==> src/rtl/audio_sample_sched.sv <==
// Sample-rate scheduler: two producers arbitrate round-robin into a stereo FIFO,
// and a divider tick pops one sample per period to the DAC. Option: AUDIO_SCHED_UNDERRUN_HOLD_EN.
module audio_sample_sched #(
  parameter int WIDTH      = 16,
  parameter int DEPTH_LOG2 = 4,
  parameter int DIV        = 1134
) (
  input  logic                  clk,
  input  logic                  reset,
  input  logic                  req0_valid,
  output logic                  req0_ready,
  input  logic [WIDTH-1:0]      req0_l,
  input  logic [WIDTH-1:0]      req0_r,
  input  logic                  req1_valid,
  output logic                  req1_ready,
  input  logic [WIDTH-1:0]      req1_l,
  input  logic [WIDTH-1:0]      req1_r,
  output logic                  dac_valid,
  input  logic                  dac_ready,
  output logic [WIDTH-1:0]      dac_l,
  output logic [WIDTH-1:0]      dac_r,
  output logic [DEPTH_LOG2:0]   fifo_level,
  output logic                  underrun,
  output logic                  late
);

  localparam int DEPTH = 1 << DEPTH_LOG2;
  localparam int CNT_W = (DIV > 1) ? $clog2(DIV) : 1;
  localparam logic [CNT_W-1:0]      CNT_LAST = CNT_W'(DIV - 1);
  localparam logic [CNT_W-1:0]      CNT_ONE  = CNT_W'(1);
  localparam logic [DEPTH_LOG2-1:0] PTR_ONE  = DEPTH_LOG2'(1);
  localparam logic [DEPTH_LOG2:0]   LVL_ONE  = (DEPTH_LOG2 + 1)'(1);
  localparam logic [DEPTH_LOG2:0]   LVL_FULL = (DEPTH_LOG2 + 1)'(DEPTH);

  typedef enum logic {IDLE, PRESENT} state_t;

  logic [CNT_W-1:0]      count_reg;
  logic                  tick;
  logic                  rr_reg;
  logic [1:0]            valid_vec;
  logic [1:0]            grant_vec;
  logic [1:0]            ready_vec;
  logic [2*WIDTH-1:0]    prod_data [2];
  logic [2*WIDTH-1:0]    wr_data;
  logic                  push;
  logic                  pop;
  logic                  full;
  logic                  empty;
  logic [2*WIDTH-1:0]    mem [DEPTH];
  logic [2*WIDTH-1:0]    head;
  logic [2*WIDTH-1:0]    underrun_data;
  logic [DEPTH_LOG2-1:0] wr_ptr_reg;
  logic [DEPTH_LOG2-1:0] rd_ptr_reg;
  logic [DEPTH_LOG2:0]   level_reg;
  state_t                state_reg;
  logic                  dac_valid_reg;
  logic [WIDTH-1:0]      dac_l_reg;
  logic [WIDTH-1:0]      dac_r_reg;
  logic                  underrun_reg;
  logic                  late_reg;

  // Sample period divider; the tick is free-running and ignores handshakes.
  assign tick = (count_reg == CNT_LAST);

  always_ff @(posedge clk) begin
    if (reset) begin
      count_reg <= '0;
    end else begin
      count_reg <= tick ? '0 : count_reg + CNT_ONE;
    end
  end

  assign valid_vec    = {req1_valid, req0_valid};
  assign prod_data[0] = {req0_l, req0_r};
  assign prod_data[1] = {req1_l, req1_r};

  // Preferred producer wins if it is valid; otherwise the other one may take the slot.
  generate
    for (genvar gi = 0; gi < 2; gi++) begin : g_arb
      assign grant_vec[gi] = valid_vec[gi] & ((rr_reg == 1'(gi)) | ~valid_vec[1-gi]);
      assign ready_vec[gi] = grant_vec[gi] & ~full & ~reset;
    end
  endgenerate

  assign req0_ready = ready_vec[0];
  assign req1_ready = ready_vec[1];
  assign push       = |ready_vec;
  assign wr_data    = grant_vec[1] ? prod_data[1] : prod_data[0];

  always_ff @(posedge clk) begin
    if (reset) begin
      rr_reg <= 1'b0;
    end else if (push) begin
      rr_reg <= ~grant_vec[1] ? 1'b1 : 1'b0;
    end
  end

  assign full  = (level_reg == LVL_FULL);
  assign empty = (level_reg == '0);
  assign pop   = tick & (state_reg == IDLE) & ~empty;
  assign head  = mem[rd_ptr_reg];

  always_ff @(posedge clk) begin
    if (push) begin
      mem[wr_ptr_reg] <= wr_data;
    end
  end

  always_ff @(posedge clk) begin
    if (reset) begin
      wr_ptr_reg <= '0;
      rd_ptr_reg <= '0;
      level_reg  <= '0;
    end else begin
      if (push) begin
        wr_ptr_reg <= wr_ptr_reg + PTR_ONE;
      end
      if (pop) begin
        rd_ptr_reg <= rd_ptr_reg + PTR_ONE;
      end
      case ({push, pop})
        2'b10:   level_reg <= level_reg + LVL_ONE;
        2'b01:   level_reg <= level_reg - LVL_ONE;
        default: level_reg <= level_reg;
      endcase
    end
  end

`ifdef AUDIO_SCHED_UNDERRUN_HOLD_EN
  logic [2*WIDTH-1:0] last_reg;

  // Remembers the most recent real sample so an underrun repeats it instead of clicking to zero.
  always_ff @(posedge clk) begin
    if (reset) begin
      last_reg <= '0;
    end else if (pop) begin
      last_reg <= head;
    end
  end

  assign underrun_data = last_reg;
`else
  assign underrun_data = '0;
`endif

  always_ff @(posedge clk) begin
    if (reset) begin
      state_reg     <= IDLE;
      dac_valid_reg <= 1'b0;
      dac_l_reg     <= '0;
      dac_r_reg     <= '0;
      underrun_reg  <= 1'b0;
      late_reg      <= 1'b0;
    end else begin
      underrun_reg <= 1'b0;
      late_reg     <= 1'b0;
      case (state_reg)
        IDLE: begin
          if (tick) begin
            dac_valid_reg <= 1'b1;
            state_reg     <= PRESENT;
            if (!empty) begin
              {dac_l_reg, dac_r_reg} <= head;
            end else begin
              {dac_l_reg, dac_r_reg} <= underrun_data;
              underrun_reg           <= 1'b1;
            end
          end
        end
        PRESENT: begin
          // A tick here is dropped, even when it coincides with the accept.
          if (tick) begin
            late_reg <= 1'b1;
          end
          if (dac_ready) begin
            dac_valid_reg <= 1'b0;
            state_reg     <= IDLE;
          end
        end
        default: state_reg <= IDLE;
      endcase
    end
  end

  assign dac_valid  = dac_valid_reg;
  assign dac_l      = dac_l_reg;
  assign dac_r      = dac_r_reg;
  assign underrun   = underrun_reg;
  assign late       = late_reg;
  assign fifo_level = level_reg;

endmodule

==> config.mk <==
export PLATFORM = asap7
export DESIGN_NAME = audio_sample_sched
export DESIGN_NICKNAME = d
export VERILOG_FILES = /design/src/rtl/audio_sample_sched.sv
export SDC_FILE = /design/constraint.sdc
export NUM_CORES = 1
export LEC_CHECK = 0
export ABC_AREA = 1
export BUFFER_PORTS_ARGS = -buffer_cell BUFx3_ASAP7_75t_R
export CORE_ASPECT_RATIO = 2
export CORE_MARGIN = 1
export CORE_UTILIZATION = 45
export CORNER = BC
export DETAILED_ROUTE_END_ITERATION = 10
export PLACE_DENSITY = 0.66
export SLEW_MARGIN = 10
export SYNTH_ARGS = -nofsm -noshare
export SYNTH_HDL_FRONTEND = slang
export SYNTH_SLANG_ARGS = --single-unit
==> constraint.sdc <==
# times in ps, capacitances in fF
create_clock -name clk -period 260 [get_ports clk]
set_clock_uncertainty 15 [all_clocks]
set_input_delay 26 -clock clk [delete_from_list [all_inputs] [get_ports clk]]
set_output_delay 26 -clock clk [all_outputs]
set_load 5 [all_outputs]
======== Word-level counts from Yosys, hierarchy flattened ========
Memories as Yosys holds them, arrays and structs flattened. A register that Yosys moved wholly into a read port is not among the register bits.
Index checks and enable logic that the tools add are counted.
storage, ports and cells
  input bits .............................. 69
  memories kept ........................... 1
  word-level logic and storage cells ...... 65
  RAM bits ................................ 512
  latch bits .............................. 0
  bits in read-only memories .............. 0
  output and inout port bits .............. 42
  register bits after elaboration ......... 61
memory list
  memory  words  bits a word  read ports  clocked after Yosys merged registers in  write ports  line  RTL
  mem     16     32           1           1                                        1            49    logic [2*WIDTH-1:0] mem [DEPTH];
cells by class
  equality and inequality tests ........... 6
  reduce and logical (&&, ||, !) cells .... 8
  shift-type cells ........................ 0
  multipliers ............................. 0
  mux-type cells .......................... 16
  add/subtract/negate cells ............... 5
  $lt $le $gt $ge ......................... 0
  divide/modulo/power cells ............... 0
  bitwise operators ....................... 18
operators by type and width
  cell                                                                count
  16-bit 2-to-1 mux                                                   2
  32-bit 2-to-1 mux                                                   1
  11-bit by 1-bit adder with 11-bit output, second input constant     1
  11-bit == test, second input constant                               1
  5-bit case mux with 2 select lines                                  1
  4-bit by 1-bit adder with 4-bit output, second input constant       2
  1-bit AND                                                           8
  1-bit 2-to-1 mux                                                    8
  4-bit 2-to-1 mux                                                    2
  1-bit inverter                                                      8
  2-bit OR reduction                                                  3
  5-bit by 1-bit adder with 5-bit output, second input constant       1
  5-bit == test, second input constant                                1
  5-bit logical NOT                                                   1
  5-bit by 1-bit subtractor with 5-bit output, second input constant  1
  2-bit != test, second input constant                                2
  1-bit case mux with 2 select lines                                  2
  2-bit AND reduction                                                 2
  3-bit OR reduction                                                  1
  2-bit by 1-bit == test with 1-bit output, second input constant     1
  2-bit == test, second input constant                                1
  1-bit OR                                                            2
  2-bit nonzero test                                                  1

======== Depth between registers and ports, before layout ========
Gate-level depths: netlist (run 1).
  depth after elaboration ................. 8
  gate-level depth with buffers ........... 13
  gate-level depth less buffers ........... 13

======== Worst setup path after synthesis (run 1) ========
No wires, ideal clock.
  kind .................................... reg-to-reg
  start point ............................. register count_reg[1]
  end point ............................... register level_reg[4], in the netlist fifo_level[4]
  library setup time ...................... 10.7 ps
  arrival time ............................ 241.0 ps
  period minus slack after synthesis ...... 266.8 ps
  cell stages (with the launch flop) ...... 14
  path buffers ............................ 0
  slack ................................... -6.8 ps
  required time ........................... 234.3 ps
  path through ............................ DFFHQNx1 INVx1 NOR2x1 NAND2x1 NOR3x1 NAND3x2 NOR2x1 FAx1 AND3x1 INVx1 NOR3x1 OAI21x1 NAND2x1 NOR2x1
between the ends
  longest elaborated chain between the ends .. 5
  elaborated cells between the ends (all ways) .. 7
  classes of those cells .................. eq/ne: 3; mux: 1; bitwise: 2; reduce/logical: 1
RTL lines
  what                                                                       line  RTL
  from (decl)                                                                37    logic [CNT_W-1:0] count_reg;
  from (signal assigned)                                                     69    count_reg <= tick ? '0 : count_reg + CNT_ONE;
  11-bit == test *                                                           63    assign tick = (count_reg == CNT_LAST);
  1-bit AND * (2 in a row)                                                   100   assign pop = tick & (state_reg == IDLE) & ~empty;
  2-bit by 1-bit == test with 1-bit output or 2-bit == test (tied branches)  121   case ({push, pop})
  5-bit case mux with 2 select lines or 2-bit nonzero test (tied branches)   -
  to (signal assigned)                                                       122   2'b10: level_reg <= level_reg + LVL_ONE;
  to (signal assigned)                                                       123   2'b01: level_reg <= level_reg - LVL_ONE;
  to (signal assigned)                                                       124   default: level_reg <= level_reg;
  to (decl)                                                                  54    logic [DEPTH_LOG2:0] level_reg;
Every way passes the cells marked *; elsewhere a longest branch is shown, timed or not.
A chain may end at the register's enable or synchronous reset.

======== Final worst setup path (run 1) ========
  start point ............................. register level_reg[0], in the netlist fifo_level[0]
  end point ............................... memory mem[5][10] (netlist bit)
between the ends
  longest elaborated chain between the ends .. 7
  elaborated cells between the ends (all ways) .. 9
  classes of those cells .................. eq/ne: 1; mux: 2; bitwise: 5; reduce/logical: 1
RTL lines
  what                                      line  RTL
  5-bit == test *                           98    assign full = (level_reg == LVL_FULL);
  1-bit inverter *                          81    assign ready_vec[gi] = grant_vec[gi] & ~full & ~reset;
  1-bit AND (2 in a row)                    81
  2-bit OR reduction *                      87    assign push = |ready_vec;
  1-bit 2-to-1 mux *                        104   if (push) begin
  1-bit 2-to-1 mux (not written as such) *  105   mem[wr_ptr_reg] <= wr_data;
  to (decl)                                 49
Marks and branches as above.

==> flow_summary.html, run 1 <==
<table>
<tr><th>Metric</th><th>Value</th></tr>
<tr><th colspan="2">Outcome</th></tr>
<tr><td>Outcome</td><td>finished with violations</td></tr>
<tr><td>Violations in the final reports</td><td>setup timing</td></tr>
<tr><th colspan="2">Die</th></tr>
<tr><td>Die outline width</td><td>23.1 um</td></tr>
<tr><td>Starting Density</td><td>0.452</td></tr>
<tr><td>Core box area</td><td>889 sq um</td></tr>
<tr><td>Standard-cell row count</td><td>156</td></tr>
<tr><td>Die area</td><td>0.00102 sq mm</td></tr>
<tr><td>Floorplan die height</td><td>44.3 um</td></tr>
<tr><td>Top-Level Pins</td><td>111</td></tr>
<tr><th colspan="2">Routing</th></tr>
<tr><td>Via count of the routed design</td><td>30.3k</td></tr>
<tr><td>Vias per cell</td><td>8.29</td></tr>
<tr><td>DR pass1 iterations</td><td>4</td></tr>
<tr><td>DRC violations left</td><td>0</td></tr>
<tr><td>Remaining antenna violation count</td><td>0</td></tr>
<tr><td>Routed WL per cell</td><td>3.02 um</td></tr>
<tr><td>Post-Route WL</td><td>11000 um</td></tr>
<tr><td>First-iteration detailed-routing DRC count</td><td>541</td></tr>
<tr><th colspan="2">CTS</th></tr>
<tr><td>Root cell of the clock tree</td><td>BUFx8_ASAP7_75t_R</td></tr>
<tr><td>Clock tree from TritonCTS</td><td>done</td></tr>
<tr><td>Num Clock Sinks</td><td>577</td></tr>
<tr><td>Inserted Clock Buffers</td><td>27</td></tr>
<tr><td>H-tree levels</td><td>1</td></tr>
<tr><td>Clock-pin transition on the worst setup and hold timing paths</td><td>26 ps</td></tr>
<tr><td>Largest buffer count on any clock path</td><td>3</td></tr>
<tr><td>Worst skew pair latency</td><td>79 ps</td></tr>
<tr><th colspan="2">Final layout</th></tr>
<tr><td>Number of flip-flops in the largest register</td><td>512</td></tr>
<tr><td>Share of final-layout standard cells stronger than drive strength 1</td><td>0.210</td></tr>
<tr><td>Area of all placed cells without fillers</td><td>454 sq um</td></tr>
<tr><td>Signed area change from the synthesized netlist to the final layout</td><td>12.8%</td></tr>
<tr><td>Final nets</td><td>3397</td></tr>
<tr><td>Total inserted antenna cells</td><td>0</td></tr>
<tr><th colspan="2">GRT</th></tr>
<tr><td>Maximum number of pins on one net before global-route repair</td><td>92</td></tr>
<tr><td>Global Route Usage Sum</td><td>0.126</td></tr>
<tr><td>Global route overflow</td><td>0</td></tr>
<tr><td>Wire length of the first global-routing pass</td><td>16200 um</td></tr>
<tr><td>Via count of the first global-routing pass</td><td>28.3k</td></tr>
<tr><th colspan="2">Worst setup path</th></tr>
<tr><td>Reg-to-reg critical path startpoint</td><td>fifo_level[0]</td></tr>
<tr><td>End of the worst register-to-register path</td><td>mem[5][10]</td></tr>
<tr><td>Critical path endpoint category</td><td>register</td></tr>
<tr><td>Critical Path Fanout Max</td><td>28</td></tr>
<tr><td>Critical path startpoint category</td><td>register</td></tr>
<tr><td>Worst reg-to-reg setup slack</td><td>-3 ps</td></tr>
<tr><td>Data arrival time of the critical path</td><td>309 ps</td></tr>
<tr><td>Required time reported for the critical path endpoint</td><td>306 ps</td></tr>
<tr><td>Worst Path Class, Setup</td><td>register to register</td></tr>
<tr><td>Number of cells traversed by the worst register-to-register path</td><td>10</td></tr>
<tr><th colspan="2">Logic synthesis</th></tr>
<tr><td>Syn nets</td><td>3124</td></tr>
<tr><td>Yosys cell types</td><td>27</td></tr>
<tr><td>Sequential cell area fraction in the yosys report</td><td>0.418</td></tr>
<tr><td>Post-synthesis cell count</td><td>3054</td></tr>
<tr><td>Mean cell area of the mapped netlist</td><td>0.132 sq um</td></tr>
<tr><td>Number of synthesized register bits</td><td>577</td></tr>
<tr><td>Count of warnings emitted by yosys</td><td>1</td></tr>
<tr><td>Netlist Area Pre-Place</td><td>402 sq um</td></tr>
<tr><th colspan="2">Pwr</th></tr>
<tr><td>Static leakage power</td><td>313 nW</td></tr>
<tr><td>Switching portion of total power</td><td>0.274</td></tr>
<tr><td>Power per unit of standard cell area</td><td>18000 mW/mm^2</td></tr>
<tr><td>Comb power frac</td><td>0.190</td></tr>
<tr><td>Sw Pwr</td><td>2.24 mW</td></tr>
<tr><td>Worst IR Drop VDD</td><td>0.00970 V</td></tr>
<tr><td>Internal power contribution</td><td>5.94 mW</td></tr>
<tr><td>Flop pwr share</td><td>0.507</td></tr>
<tr><td>Portion of total power attributed to the clock network</td><td>0.304</td></tr>
<tr><th colspan="2">Min path</th></tr>
<tr><td>Capture endpoint of the worst hold path</td><td>mem[5][7]</td></tr>
<tr><td>Hold depth</td><td>6</td></tr>
<tr><td>Kind of path behind the tightest hold check</td><td>input pin to register</td></tr>
<tr><td>Beginning of the worst hold path</td><td>req1_r[7]</td></tr>
<tr><th colspan="2">Timing</th></tr>
<tr><td>Least-Margin Pin Slew</td><td>130 ps</td></tr>
<tr><td>PnR worst setup slack</td><td>-2.66 ps</td></tr>
<tr><td>Period Utilization, post-route</td><td>1.01</td></tr>
<tr><td>Worst slew margin relative to its limit</td><td>0.595</td></tr>
<tr><td>Number of pins with negative max-slew slack in the final report</td><td>0</td></tr>
<tr><td>Endpoints failing hold</td><td>0</td></tr>
<tr><td>Clock period minus worst slack</td><td>263 ps</td></tr>
<tr><td>Setup repair after global routing missed its margin</td><td>true</td></tr>
<tr><td>Hold WS</td><td>1.58 ps</td></tr>
<tr><td>Final setup fails</td><td>7</td></tr>
<tr><td>Peak clock frequency supported by timing</td><td>3.81 GHz</td></tr>
<tr><th colspan="2">Placement</th></tr>
<tr><td>Standard cell area after detailed placement</td><td>423 sq um</td></tr>
<tr><td>Detailed placement HPWL</td><td>7310 um</td></tr>
<tr><td>GP Congestion</td><td>0.593</td></tr>
<tr><td>Count of input and output buffers</td><td>110</td></tr>
<tr><th colspan="2">Flow run</th></tr>
<tr><td>Max capacitance violation total</td><td>0</td></tr>
</table>
cell usage in the layout, fill, tap and decap left out, types with 3 or more instances in the layout:
cell type,n
AO21x1_ASAP7_75t_R,1050
OAI21x1_ASAP7_75t_R,606
DFFHQNx1_ASAP7_75t_R,574
BUFx3_ASAP7_75t_R,261
BUFx2_ASAP7_75t_R,194
NAND2x1_ASAP7_75t_R,107
BUFx6f_ASAP7_75t_R,94
AOI21x1_ASAP7_75t_R,81
NOR2x1_ASAP7_75t_R,75
AND3x1_ASAP7_75t_R,70
INVx1_ASAP7_75t_R,69
AND2x2_ASAP7_75t_R,42
BUFx16f_ASAP7_75t_R,25
NAND2x2_ASAP7_75t_R,17
BUFx4f_ASAP7_75t_R,7
BUFx12f_ASAP7_75t_R,6
AND3x4_ASAP7_75t_R,5
NAND3x1_ASAP7_75t_R,5
INVx2_ASAP7_75t_R,5
OA21x2_ASAP7_75t_R,5
NOR3x1_ASAP7_75t_R,5
BUFx24_ASAP7_75t_R,5
INVx3_ASAP7_75t_R,4
XOR2x2_ASAP7_75t_R,4
INVx5_ASAP7_75t_R,4
NOR2x2_ASAP7_75t_R,3
BUFx8_ASAP7_75t_R,3
BUFx12_ASAP7_75t_R,3
CKINVDCx5p33_ASAP7_75t_R,3
BUFx10_ASAP7_75t_R,3
timing repair:
item / 4_1_cts / 5_1_grt
setup endpoints to repair: 0 / 309
endpoints found under the hold margin: 566 / 1
setup buffers: 0 / 17
hold buffers: 192 / 1
resized for setup: 0 / 29
stage by stage:
step / TNS [ps] / worst slack (ps) / cells / util / power, mW
3_3_place_gp: -1.03 / -1.03 / 3397 / 0.475 / 5.69
5_1_grt: -15.9 / -2.79 / 3660 / 0.510 / 8.33
6_report: -9.93 / -2.66 / 3660 / 0.510 / 8.17
2_1_floorplan: -6.76 / -6.76 / 3054 / - / 5.49
4_1_cts: 0 / 0.0131 / 3639 / 0.506 / 8.17
3_5_place_dp: 0 / 0.0685 / 3397 / 0.475 / 5.71
cell type report:
cell class | count | area (sq um)
Fill cell | 4377 | 436
Multi-Input combinational cell | 2080 | 205
Sequential cell | 577 | 168
Timing Repair Buffer | 564 | 54.4
Clock buffer | 37 | 10.7
Tap cell | 312 | 9.10
Inverter | 77 | 3.53
Clock inverter | 13 | 2.38
synth_stat cells, drive strengths merged:
library cell  count  area (sq um)
AND4              1         0.102
NAND3             6          1.09
DFFHQN          577           168
INV              77          3.43
NOR2             78          6.82
OAI21           606          70.7
AOI21            81          9.45
AO21           1050          91.9
FA                1         0.204
OA21              5         0.510
OR3               2         0.175
AND2             42          3.67
BUF             320          26.9
AND3             75          6.58
XOR2              4         0.642
NAND2           124          11.0
NOR3              5         0.802
power groups by stage:
stage | clock, mW | combinational [mW] | sequential [mW]
floorplan | 0 | 1.24 | 4.24
global placement | 0 | 1.42 | 4.26
detailed placement | 0 | 1.44 | 4.27
CTS | 2.49 | 1.53 | 4.14
global route | 2.57 | 1.61 | 4.15
finish | 2.48 | 1.55 | 4.14
layer usage:
metal | wire, um | GRT usage | vias to the layer above | share of wire
M7 | 0 | 0 | - | 0
M5 | 272 | 0.0244 | 2 | 0.025
M2 | 3450 | 0.253 | 17100 | 0.31
M1 | - | - | 11200 | -
M6 | 1 | 0 | 0 | 0.000091
M4 | 935 | 0.0133 | 179 | 0.085
M3 | 6390 | 0.310 | 1891 | 0.58
kinds of logic after synthesis:
family,share of synthesized area
compound gates,0.429
flops,0.418
buf+inv,0.0755
simple gates,0.0753
xor+xnor,0.00159
fa+ha+maj,0.000507
critical path: stages (launching register included):
cell                  delay [ps]
DFFHQNx1_ASAP7_75t_R          41
AND2x2_ASAP7_75t_R            21
AND3x4_ASAP7_75t_R            21
AOI21x1_ASAP7_75t_R           10
BUFx6f_ASAP7_75t_R            17
AND3x4_ASAP7_75t_R            21
BUFx3_ASAP7_75t_R             14
BUFx6f_ASAP7_75t_R            16
BUFx10_ASAP7_75t_R            24
AO21x1_ASAP7_75t_R            24
OAI21x1_ASAP7_75t_R            6
how the worst max path moves through the flow:
stage               cells past startpoint  slack, ps          start            end
floorplan                              13         -7   count_reg[1]  fifo_level[4]
global placement                       13         -1   count_reg[1]  fifo_level[4]
detailed placement                     13       0.07   count_reg[1]  fifo_level[4]
CTS                                    10       0.01         rr_reg    mem[14][12]
global route                           10         -3  fifo_level[0]     mem[5][17]
finish                                 10         -3  fifo_level[0]     mem[5][10]
No activity file was read; power rests on OpenSTA's default activity.
==> run 2, diff against run 1 <==
- PLACE_DENSITY: 0.66 -> 0.63
- clock period: 260 -> 310 ps (I/O delays scaled with it)
==> run 2 against run 1 <==
  * The run still ends with setup timing unresolved
  * Routed wire length decreased by 1.8%
  * Critical path depth fell by 2
  * Cell area is 3.5% lower
  * Worst setup slack lost 8.4 ps
==> flow_summary.html, run 2 (synthesized netlist as in run 1, its figures left out) <==
<table>
<tr><th>Metric</th><th>Value</th></tr>
<tr><th colspan="2">Worst setup path</th></tr>
<tr><td>Buffer and inverter count on the worst path</td><td>1 (-3)</td></tr>
<tr><td>Instance count on the critical path</td><td>8 (-2)</td></tr>
<tr><td>Cell breakdown of the critical path</td><td>BUFx24 -&gt; AO21x1 -&gt; AO21x1 -&gt; NAND2x1 -&gt; OAI21x1 -&gt; NOR2x1 -&gt; OAI21x1 -&gt; AOI21x1</td></tr>
<tr><td>Slowest stage cell on the critical path</td><td>DFFHQNx3_ASAP7_75t_R</td></tr>
<tr><td>Number of cells traversed by the worst register-to-register path</td><td>8 (-2)</td></tr>
<tr><td>Critical path startpoint category</td><td>register</td></tr>
<tr><td>Critical path endpoint category</td><td>register</td></tr>
<tr><td>Largest stage delay on the critical path</td><td>64 ps (+23 ps)</td></tr>
<tr><td>Required time reported for the critical path endpoint</td><td>353 ps (+47 ps)</td></tr>
<tr><td>Data arrival time of the critical path</td><td>364 ps (+55 ps)</td></tr>
<tr><td>Worst path top cell family by delay</td><td>compound AO/OA/AOI/OAI gates</td></tr>
<tr><td>Worst Path Class, Setup</td><td>register to register</td></tr>
<tr><td>Critical Path Fanout Max</td><td>61 (+120%)</td></tr>
<tr><th colspan="2">Pwr</th></tr>
<tr><td>Static leakage power</td><td>293 nW (-6.3%)</td></tr>
<tr><td>Internal power contribution</td><td>4.94 mW (-17%)</td></tr>
<tr><td>Comb power frac</td><td>0.186 (-0.004)</td></tr>
<tr><td>Worst IR Drop VDD</td><td>0.00621 V (-36%)</td></tr>
<tr><td>Switching portion of total power</td><td>0.268 (-0.00509)</td></tr>
<tr><td>Sw Pwr</td><td>1.81 mW (-19%)</td></tr>
<tr><td>Portion of total power attributed to the clock network</td><td>0.300 (-0.004)</td></tr>
<tr><td>Flop pwr share</td><td>0.514 (+0.007)</td></tr>
<tr><td>Power per unit of standard cell area</td><td>15400 mW/mm^2 (-14%)</td></tr>
<tr><th colspan="2">Die</th></tr>
<tr><td>Core box area</td><td>889 sq um (unchanged)</td></tr>
<tr><td>Standard-cell row count</td><td>156 (unchanged)</td></tr>
<tr><td>Top-Level Pins</td><td>111 (unchanged)</td></tr>
<tr><td>Starting Density</td><td>0.452 (unchanged)</td></tr>
<tr><td>Die outline width</td><td>23.1 um (unchanged)</td></tr>
<tr><td>Die area</td><td>0.00102 sq mm (unchanged)</td></tr>
<tr><td>Floorplan die height</td><td>44.3 um (unchanged)</td></tr>
<tr><th colspan="2">Timing</th></tr>
<tr><td>Clock period minus worst slack</td><td>321 ps (+58.4 ps)</td></tr>
<tr><td>PnR worst setup slack</td><td>-11.1 ps (-8.39 ps)</td></tr>
<tr><td>Least-Margin Pin Slew</td><td>239 ps (+109 ps)</td></tr>
<tr><td>Setup repair after global routing missed its margin</td><td>false</td></tr>
<tr><td>Number of pins with negative max-slew slack in the final report</td><td>0 (unchanged)</td></tr>
<tr><td>Final setup fails</td><td>4 (-3)</td></tr>
<tr><td>Setup TNS Final</td><td>-16.0 ps (-6.10 ps)</td></tr>
<tr><td>Peak clock frequency supported by timing</td><td>3.11 GHz (-18%)</td></tr>
<tr><td>Period Utilization, post-route</td><td>1.04 (+0.0254)</td></tr>
<tr><td>Worst slew margin relative to its limit</td><td>0.254 (-0.341)</td></tr>
<tr><td>Hold WS</td><td>3.68 ps (+2.10 ps)</td></tr>
<tr><td>Endpoints failing hold</td><td>0 (unchanged)</td></tr>
<tr><th colspan="2">Routing</th></tr>
<tr><td>Remaining antenna violation count</td><td>0 (unchanged)</td></tr>
<tr><td>DR pass1 iterations</td><td>4 (unchanged)</td></tr>
<tr><td>Routed WL per cell</td><td>3.08 um (+1.9%)</td></tr>
<tr><td>DRC violations left</td><td>0 (unchanged)</td></tr>
<tr><td>Post-Route WL</td><td>10800 um (-1.8%)</td></tr>
<tr><td>First-iteration detailed-routing DRC count</td><td>544 (+0.55%)</td></tr>
<tr><td>Via count of the routed design</td><td>29.7k (-2.0%)</td></tr>
<tr><td>Vias per cell</td><td>8.43 (+1.7%)</td></tr>
<tr><th colspan="2">Flow run</th></tr>
<tr><td>Max capacitance violation total</td><td>0 (unchanged)</td></tr>
<tr><th colspan="2">Final layout</th></tr>
<tr><td>Number of flip-flops in the largest register</td><td>512 (unchanged)</td></tr>
<tr><td>Total inserted antenna cells</td><td>0 (unchanged)</td></tr>
<tr><td>Signed area change from the synthesized netlist to the final layout</td><td>8.83%</td></tr>
<tr><td>Most common cell after layout, fill and taps aside</td><td>AO21x1_ASAP7_75t_R</td></tr>
<tr><td>Final nets</td><td>3265 (-3.9%)</td></tr>
<tr><td>Commonest cells after routing, fill and taps aside</td><td>AO21x1_ASAP7_75t_R (1050), OAI21x1_ASAP7_75t_R (606), DFFHQNx1_ASAP7_75t_R (574)</td></tr>
<tr><td>Share of final-layout standard cells stronger than drive strength 1</td><td>0.176 (-0.0341)</td></tr>
<tr><th colspan="2">GRT</th></tr>
<tr><td>Global route overflow</td><td>0 (unchanged)</td></tr>
<tr><td>Wire length of the first global-routing pass</td><td>15900 um (-2.0%)</td></tr>
<tr><td>Via count of the first global-routing pass</td><td>27.3k (-3.7%)</td></tr>
<tr><td>Maximum number of pins on one net before global-route repair</td><td>123 (+34%)</td></tr>
<tr><td>Global Route Usage Sum</td><td>0.124 (-0.00212)</td></tr>
<tr><th colspan="2">CTS</th></tr>
<tr><td>Inserted Clock Buffers</td><td>27 (unchanged)</td></tr>
<tr><td>Worst skew pair latency</td><td>79 ps (about the same)</td></tr>
<tr><td>Root cell of the clock tree</td><td>BUFx8_ASAP7_75t_R</td></tr>
<tr><td>Largest buffer count on any clock path</td><td>3 (unchanged)</td></tr>
<tr><td>Clock-pin transition on the worst setup and hold timing paths</td><td>20 ps (-6 ps)</td></tr>
<tr><td>Clock tree from TritonCTS</td><td>done</td></tr>
<tr><td>H-tree levels</td><td>1 (unchanged)</td></tr>
<tr><td>Num Clock Sinks</td><td>577 (unchanged)</td></tr>
<tr><th colspan="2">Placement</th></tr>
<tr><td>Count of input and output buffers</td><td>110 (unchanged)</td></tr>
<tr><td>Detailed placement HPWL</td><td>6920 um (-5.3%)</td></tr>
<tr><td>GP Congestion</td><td>0.572 (-3.5%)</td></tr>
<tr><th colspan="2">Min path</th></tr>
<tr><td>Hold depth</td><td>6 (unchanged)</td></tr>
<tr><td>Kind of path behind the tightest hold check</td><td>input pin to register</td></tr>
<tr><th colspan="2">Outcome</th></tr>
<tr><td>Violations in the final reports</td><td>setup timing</td></tr>
<tr><td>Outcome</td><td>finished with violations</td></tr>
</table>
==> run 2: cell count changes in the layout (fill, tap and decap cells not counted), moves of 3 or more <==
cell	delta
AND3x2_ASAP7_75t_R	+4
AND3x4_ASAP7_75t_R	-4
BUFx10_ASAP7_75t_R	-3
BUFx12f_ASAP7_75t_R	-6
BUFx2_ASAP7_75t_R	-20
BUFx3_ASAP7_75t_R	-66
BUFx4f_ASAP7_75t_R	-3
BUFx6f_ASAP7_75t_R	-34
CKINVDCx5p33_ASAP7_75t_R	-3
INVx3_ASAP7_75t_R	+4
INVx5_ASAP7_75t_R	-3
==> run 2: power by group through the flow <==
stage | Clock [mW] | Combinational (mW) | Sequential (mW)
2_1_floorplan | 0 | 1.04 | 3.56
3_3_place_gp | 0 | 1.17 | 3.57
3_5_place_dp | 0 | 1.19 | 3.58
4_1_cts | 2.04 | 1.25 | 3.48
5_1_grt | 2.10 | 1.30 | 3.49
6_report | 2.03 | 1.26 | 3.47
==> run 2: layout make-up <==
type,instances,area [sq um]
clock inverters,7,0.904
flip-flops and latches,577,168
inverters,77,3.50
repair buffers,432,40.2
multi-input cells,2080,205
fillers,4390,452
well taps,312,9.10
clock buffers,40,11.0
==> run 2: worst register-to-register path, stage by stage (launching register included) <==
cell and delay (ps):
DFFHQNx3_ASAP7_75t_R 64, BUFx24_ASAP7_75t_R 29, AO21x1_ASAP7_75t_R 117, AO21x1_ASAP7_75t_R 18, NAND2x1_ASAP7_75t_R 12, OAI21x1_ASAP7_75t_R 9, NOR2x1_ASAP7_75t_R 17, OAI21x1_ASAP7_75t_R 11
AOI21x1_ASAP7_75t_R 11
==> run 2: worst paths after layout <==
check	to	start	slack (ps)
worst max register to register	dac_r[8]	register	-11
worst max-delay path	dac_r[8]	register	-11
worst min register to register	mem[11][29]	mem[11][29]	28
worst min-delay path	mem[15][8]	req1_r[8]	4
==> run 2: routing by layer <==
layer	up-vias	global-route usage	routed length, um
M4	166	0.0130	839
M1	10900	-	-
M6	0	0	0
M5	0	0.0262	318
M2	16900	0.252	3510
M3	1784	0.301	6180
M7	-	0	0
==> run 2: what timing repair did <==
action / CTS / global route
setup buffers: 0 / 1
resized for setup: 0 / 3
setup endpoints to repair: 0 / 26
endpoints found under the hold margin: 465 / 2
hold buffers: 170 / 2
==> run 2: stage by stage <==
step                      utilization  power [mW]  setup slack, ps  instances  instance area [sq um]
after CTS                       0.492        6.77             8.76       3521                    437
after global placement          0.464        4.75             26.4       3304                    413
after detailed placement        0.464        4.77             24.8       3304                    413
after global routing            0.492        6.89            0.725       3525                    438
final                           0.492        6.76            -11.1       3525                    438
after floorplan                     -        4.60             43.2       3054                    402
==> run 3, diff against run 2 <==
- RECOVER_POWER: default -> 50
==> run 3 against run 2 <==
  * The run still ends with setup timing unresolved
  * Worst setup slack improved by 6.4 ps
  * First-iteration DRC count is 1.5% higher
  * Largest cell class unchanged
  * Critical endpoint unchanged
  * Utilization fell by 0.22 points
  * Non-clock buffer count did not move
==> flow_summary.html, run 3 (synthesized netlist as in run 1, its figures left out) <==
<table>
<tr><th>Metric</th><th>Value</th></tr>
<tr><th colspan="2">Outcome</th></tr>
<tr><td>Outcome</td><td>finished with violations</td></tr>
<tr><td>Violations in the final reports</td><td>setup timing</td></tr>
<tr><th colspan="2">Routing</th></tr>
<tr><td>DR WL M3</td><td>6200 um (+0.42%)</td></tr>
<tr><td>WL M2</td><td>3510 um (about the same)</td></tr>
<tr><td>Routed WL per cell</td><td>3.08 um (about the same)</td></tr>
<tr><td>Vias per cell</td><td>8.44 (about the same)</td></tr>
<tr><td>M4 wire length</td><td>822 um (-2.0%)</td></tr>
<tr><td>DRC violations left</td><td>0 (unchanged)</td></tr>
<tr><td>First-iteration detailed-routing DRC count</td><td>552 (+1.5%)</td></tr>
<tr><td>Via count of the routed design</td><td>29.8k (+0.098%)</td></tr>
<tr><td>Post-Route WL</td><td>10900 um (about the same)</td></tr>
<tr><td>DR pass1 iterations</td><td>4 (unchanged)</td></tr>
<tr><td>Remaining antenna violation count</td><td>0 (unchanged)</td></tr>
<tr><th colspan="2">CTS</th></tr>
<tr><td>H-tree levels</td><td>1 (unchanged)</td></tr>
<tr><td>Worst skew pair latency</td><td>79 ps (about the same)</td></tr>
<tr><td>Clock tree from TritonCTS</td><td>done</td></tr>
<tr><td>Num Clock Sinks</td><td>577 (unchanged)</td></tr>
<tr><td>Largest buffer count on any clock path</td><td>3 (unchanged)</td></tr>
<tr><td>Root cell of the clock tree</td><td>BUFx8_ASAP7_75t_R</td></tr>
<tr><td>Clock-pin transition on the worst setup and hold timing paths</td><td>15 ps (-4 ps)</td></tr>
<tr><td>Inserted Clock Buffers</td><td>27 (unchanged)</td></tr>
<tr><th colspan="2">Timing</th></tr>
<tr><td>PnR worst setup slack</td><td>-4.69 ps (+6.36 ps)</td></tr>
<tr><td>Final setup fails</td><td>1 (-3)</td></tr>
<tr><td>Setup repair after global routing missed its margin</td><td>false</td></tr>
<tr><td>Worst slew margin relative to its limit</td><td>0.307 (+0.0532)</td></tr>
<tr><td>Clock period minus worst slack</td><td>315 ps (-6.36 ps)</td></tr>
<tr><td>Least-Margin Pin Slew</td><td>222 ps (-17.0 ps)</td></tr>
<tr><td>Endpoints failing hold</td><td>0 (unchanged)</td></tr>
<tr><td>Setup TNS Final</td><td>-4.69 ps (+11.3 ps)</td></tr>
<tr><td>Period Utilization, post-route</td><td>1.02 (-0.0205)</td></tr>
<tr><td>Peak clock frequency supported by timing</td><td>3.18 GHz (+2.0%)</td></tr>
<tr><td>Hold WS</td><td>2.40 ps (-1.28 ps)</td></tr>
<tr><td>Number of pins with negative max-slew slack in the final report</td><td>0 (unchanged)</td></tr>
<tr><th colspan="2">Worst setup path</th></tr>
<tr><td>Data arrival time of the critical path</td><td>358 ps (-6 ps)</td></tr>
<tr><td>Number of cells traversed by the worst register-to-register path</td><td>8 (unchanged)</td></tr>
<tr><td>Critical Path Fanout Max</td><td>61 (unchanged)</td></tr>
<tr><td>Required time reported for the critical path endpoint</td><td>353 ps (about the same)</td></tr>
<tr><td>Worst reg-to-reg setup slack</td><td>-5 ps (+6 ps)</td></tr>
<tr><td>Critical path endpoint category</td><td>register</td></tr>
<tr><td>Critical path startpoint category</td><td>register</td></tr>
<tr><td>Worst Path Class, Setup</td><td>register to register</td></tr>
<tr><td>End of the worst register-to-register path</td><td>dac_r[8]</td></tr>
<tr><th colspan="2">Die</th></tr>
<tr><td>Standard-cell row count</td><td>156 (unchanged)</td></tr>
<tr><td>Floorplan die height</td><td>44.3 um (unchanged)</td></tr>
<tr><td>Starting Density</td><td>0.452 (unchanged)</td></tr>
<tr><td>Core box area</td><td>889 sq um (unchanged)</td></tr>
<tr><td>Top-Level Pins</td><td>111 (unchanged)</td></tr>
<tr><td>Die outline width</td><td>23.1 um (unchanged)</td></tr>
<tr><td>Die area</td><td>0.00102 sq mm (unchanged)</td></tr>
<tr><th colspan="2">Pwr</th></tr>
<tr><td>Flop pwr share</td><td>0.514 (about the same)</td></tr>
<tr><td>Worst IR Drop VDD</td><td>0.00622 V (+0.13%)</td></tr>
<tr><td>Power per unit of standard cell area</td><td>15500 mW/mm^2 (+0.37%)</td></tr>
<tr><td>Portion of total power attributed to the clock network</td><td>0.301 (about the same)</td></tr>
<tr><td>Comb power frac</td><td>0.185 (about the same)</td></tr>
<tr><td>Switching portion of total power</td><td>0.269 (+0.000332)</td></tr>
<tr><td>Internal power contribution</td><td>4.94 mW (-0.13%)</td></tr>
<tr><td>Sw Pwr</td><td>1.82 mW (about the same)</td></tr>
<tr><td>Static leakage power</td><td>290 nW (-1.3%)</td></tr>
<tr><th colspan="2">Final layout</th></tr>
<tr><td>Area of all sequential standard cells</td><td>168 sq um (unchanged)</td></tr>
<tr><td>Number of flip-flops in the largest register</td><td>512 (unchanged)</td></tr>
<tr><td>Total inserted antenna cells</td><td>0 (unchanged)</td></tr>
<tr><td>Multi-input gate area in the final layout</td><td>204 sq um (-0.14%)</td></tr>
<tr><td>Number of inserted filler cells in the final layout</td><td>4425 (+0.80%)</td></tr>
<tr><td>Most common cell after layout, fill and taps aside</td><td>AO21x1_ASAP7_75t_R</td></tr>
<tr><td>Commonest cells after routing, fill and taps aside</td><td>AO21x1_ASAP7_75t_R (1050), OAI21x1_ASAP7_75t_R (606), DFFHQNx1_ASAP7_75t_R (574)</td></tr>
<tr><td>Share of final-layout standard cells stronger than drive strength 1</td><td>0.173 (-0.00218)</td></tr>
<tr><td>Signed area change from the synthesized netlist to the final layout</td><td>8.34%</td></tr>
<tr><td>Final nets</td><td>3265 (unchanged)</td></tr>
<tr><th colspan="2">Placement</th></tr>
<tr><td>Detailed placement HPWL</td><td>6920 um (unchanged)</td></tr>
<tr><td>Count of input and output buffers</td><td>110 (unchanged)</td></tr>
<tr><td>GP Congestion</td><td>0.572 (unchanged)</td></tr>
<tr><th colspan="2">GRT</th></tr>
<tr><td>Wire length of the first global-routing pass</td><td>15900 um (unchanged)</td></tr>
<tr><td>Global route overflow</td><td>0 (unchanged)</td></tr>
<tr><td>Via count of the first global-routing pass</td><td>27.3k (unchanged)</td></tr>
<tr><td>Maximum number of pins on one net before global-route repair</td><td>123 (unchanged)</td></tr>
<tr><td>Global Route Usage Sum</td><td>0.124 (unchanged)</td></tr>
<tr><th colspan="2">Min path</th></tr>
<tr><td>Hold depth</td><td>6 (unchanged)</td></tr>
<tr><td>Kind of path behind the tightest hold check</td><td>input pin to register</td></tr>
<tr><td>Beginning of the worst hold path</td><td>req1_r[0]</td></tr>
<tr><td>Capture endpoint of the worst hold path</td><td>mem[9][0]</td></tr>
<tr><th colspan="2">Flow run</th></tr>
<tr><td>Max capacitance violation total</td><td>0 (unchanged)</td></tr>
</table>
[run 3: cell types whose count changed in the layout (fill, tap and decap cells not counted)]
| cell | previous run | this run |
|---|---|---|
| BUFx2_ASAP7_75t_R | 174 | 243 |
| BUFx3_ASAP7_75t_R | 195 | 137 |
| BUFx6f_ASAP7_75t_R | 60 | 49 |
| INVx1_ASAP7_75t_R | 71 | 73 |
| INVx2_ASAP7_75t_R | 3 | 1 |
| NAND2x1_ASAP7_75t_R | 107 | 112 |
| NAND2x2_ASAP7_75t_R | 17 | 12 |
[run 3: worst max-delay path by stage]
stage | endpoint | cells past startpoint | slack, ps | start
after global routing | mem[13][19] | 10 | 0.3 | rr_reg
after detailed placement | mem[14][9] | 7 | 25 | fifo_level[0]
after global placement | mem[12][0] | 7 | 26 | fifo_level[0]
after CTS | mem[11][6] | 10 | 9 | rr_reg
final | dac_r[8] | 8 | -5 | register
after floorplan | fifo_level[4] | 13 | 43 | count_reg[1]
[run 3: power groups by stage]
| stage | logic (mW) | clock network [mW] | registers (mW) |
|---|---|---|---|
| floorplan | 1.04 | 0 | 3.56 |
| global placement | 1.17 | 0 | 3.57 |
| detailed placement | 1.19 | 0 | 3.58 |
| CTS | 1.25 | 2.04 | 3.48 |
| global route | 1.30 | 2.10 | 3.49 |
| finish | 1.25 | 2.03 | 3.47 |
[run 3: layout make-up]
cell class,count,area share
Clock buffer,40,0.0253
Clock inverter,7,0.00207
Inverter,77,0.00796
Multi-Input combinational cell,2080,0.469
Sequential cell,577,0.386
Tap cell,312,0.0209
Timing Repair Buffer,432,0.0885
[run 3: what timing repair did]
action,CTS,global route
gates resized for setup,0,3
setup buffers,0,1
endpoints found under the hold margin,465,2
hold buffers,170,2
setup endpoints to repair,0,26
[run 3: stage by stage]
stage	instances	cell area (sq um)	total power, mW	setup slack (ps)	util
after detailed placement	3304	413	4.77	24.8	0.464
after CTS	3521	437	6.77	8.76	0.492
after global routing	3525	436	6.89	0.269	0.490
after global placement	3304	413	4.75	26.4	0.464
final	3525	436	6.75	-4.69	0.490
after floorplan	3054	402	4.60	43.2	-
[run 3: worst max-delay path: stages (launching register included)]
cell                  delay, ps
DFFHQNx3_ASAP7_75t_R         64
BUFx24_ASAP7_75t_R           28
AO21x1_ASAP7_75t_R           42
AO21x1_ASAP7_75t_R           18
NAND2x1_ASAP7_75t_R          12
OAI21x1_ASAP7_75t_R           8
NOR2x1_ASAP7_75t_R           17
OAI21x1_ASAP7_75t_R          11
AOI21x1_ASAP7_75t_R          11
[run 3: per-layer routing]
metal | part of all wire | GRT usage
M2 | 0.32 | 0.252
M3 | 0.57 | 0.301
M4 | 0.076 | 0.0130
M5 | 0.029 | 0.0262
M6 | 0 | 0
M7 | 0 | 0
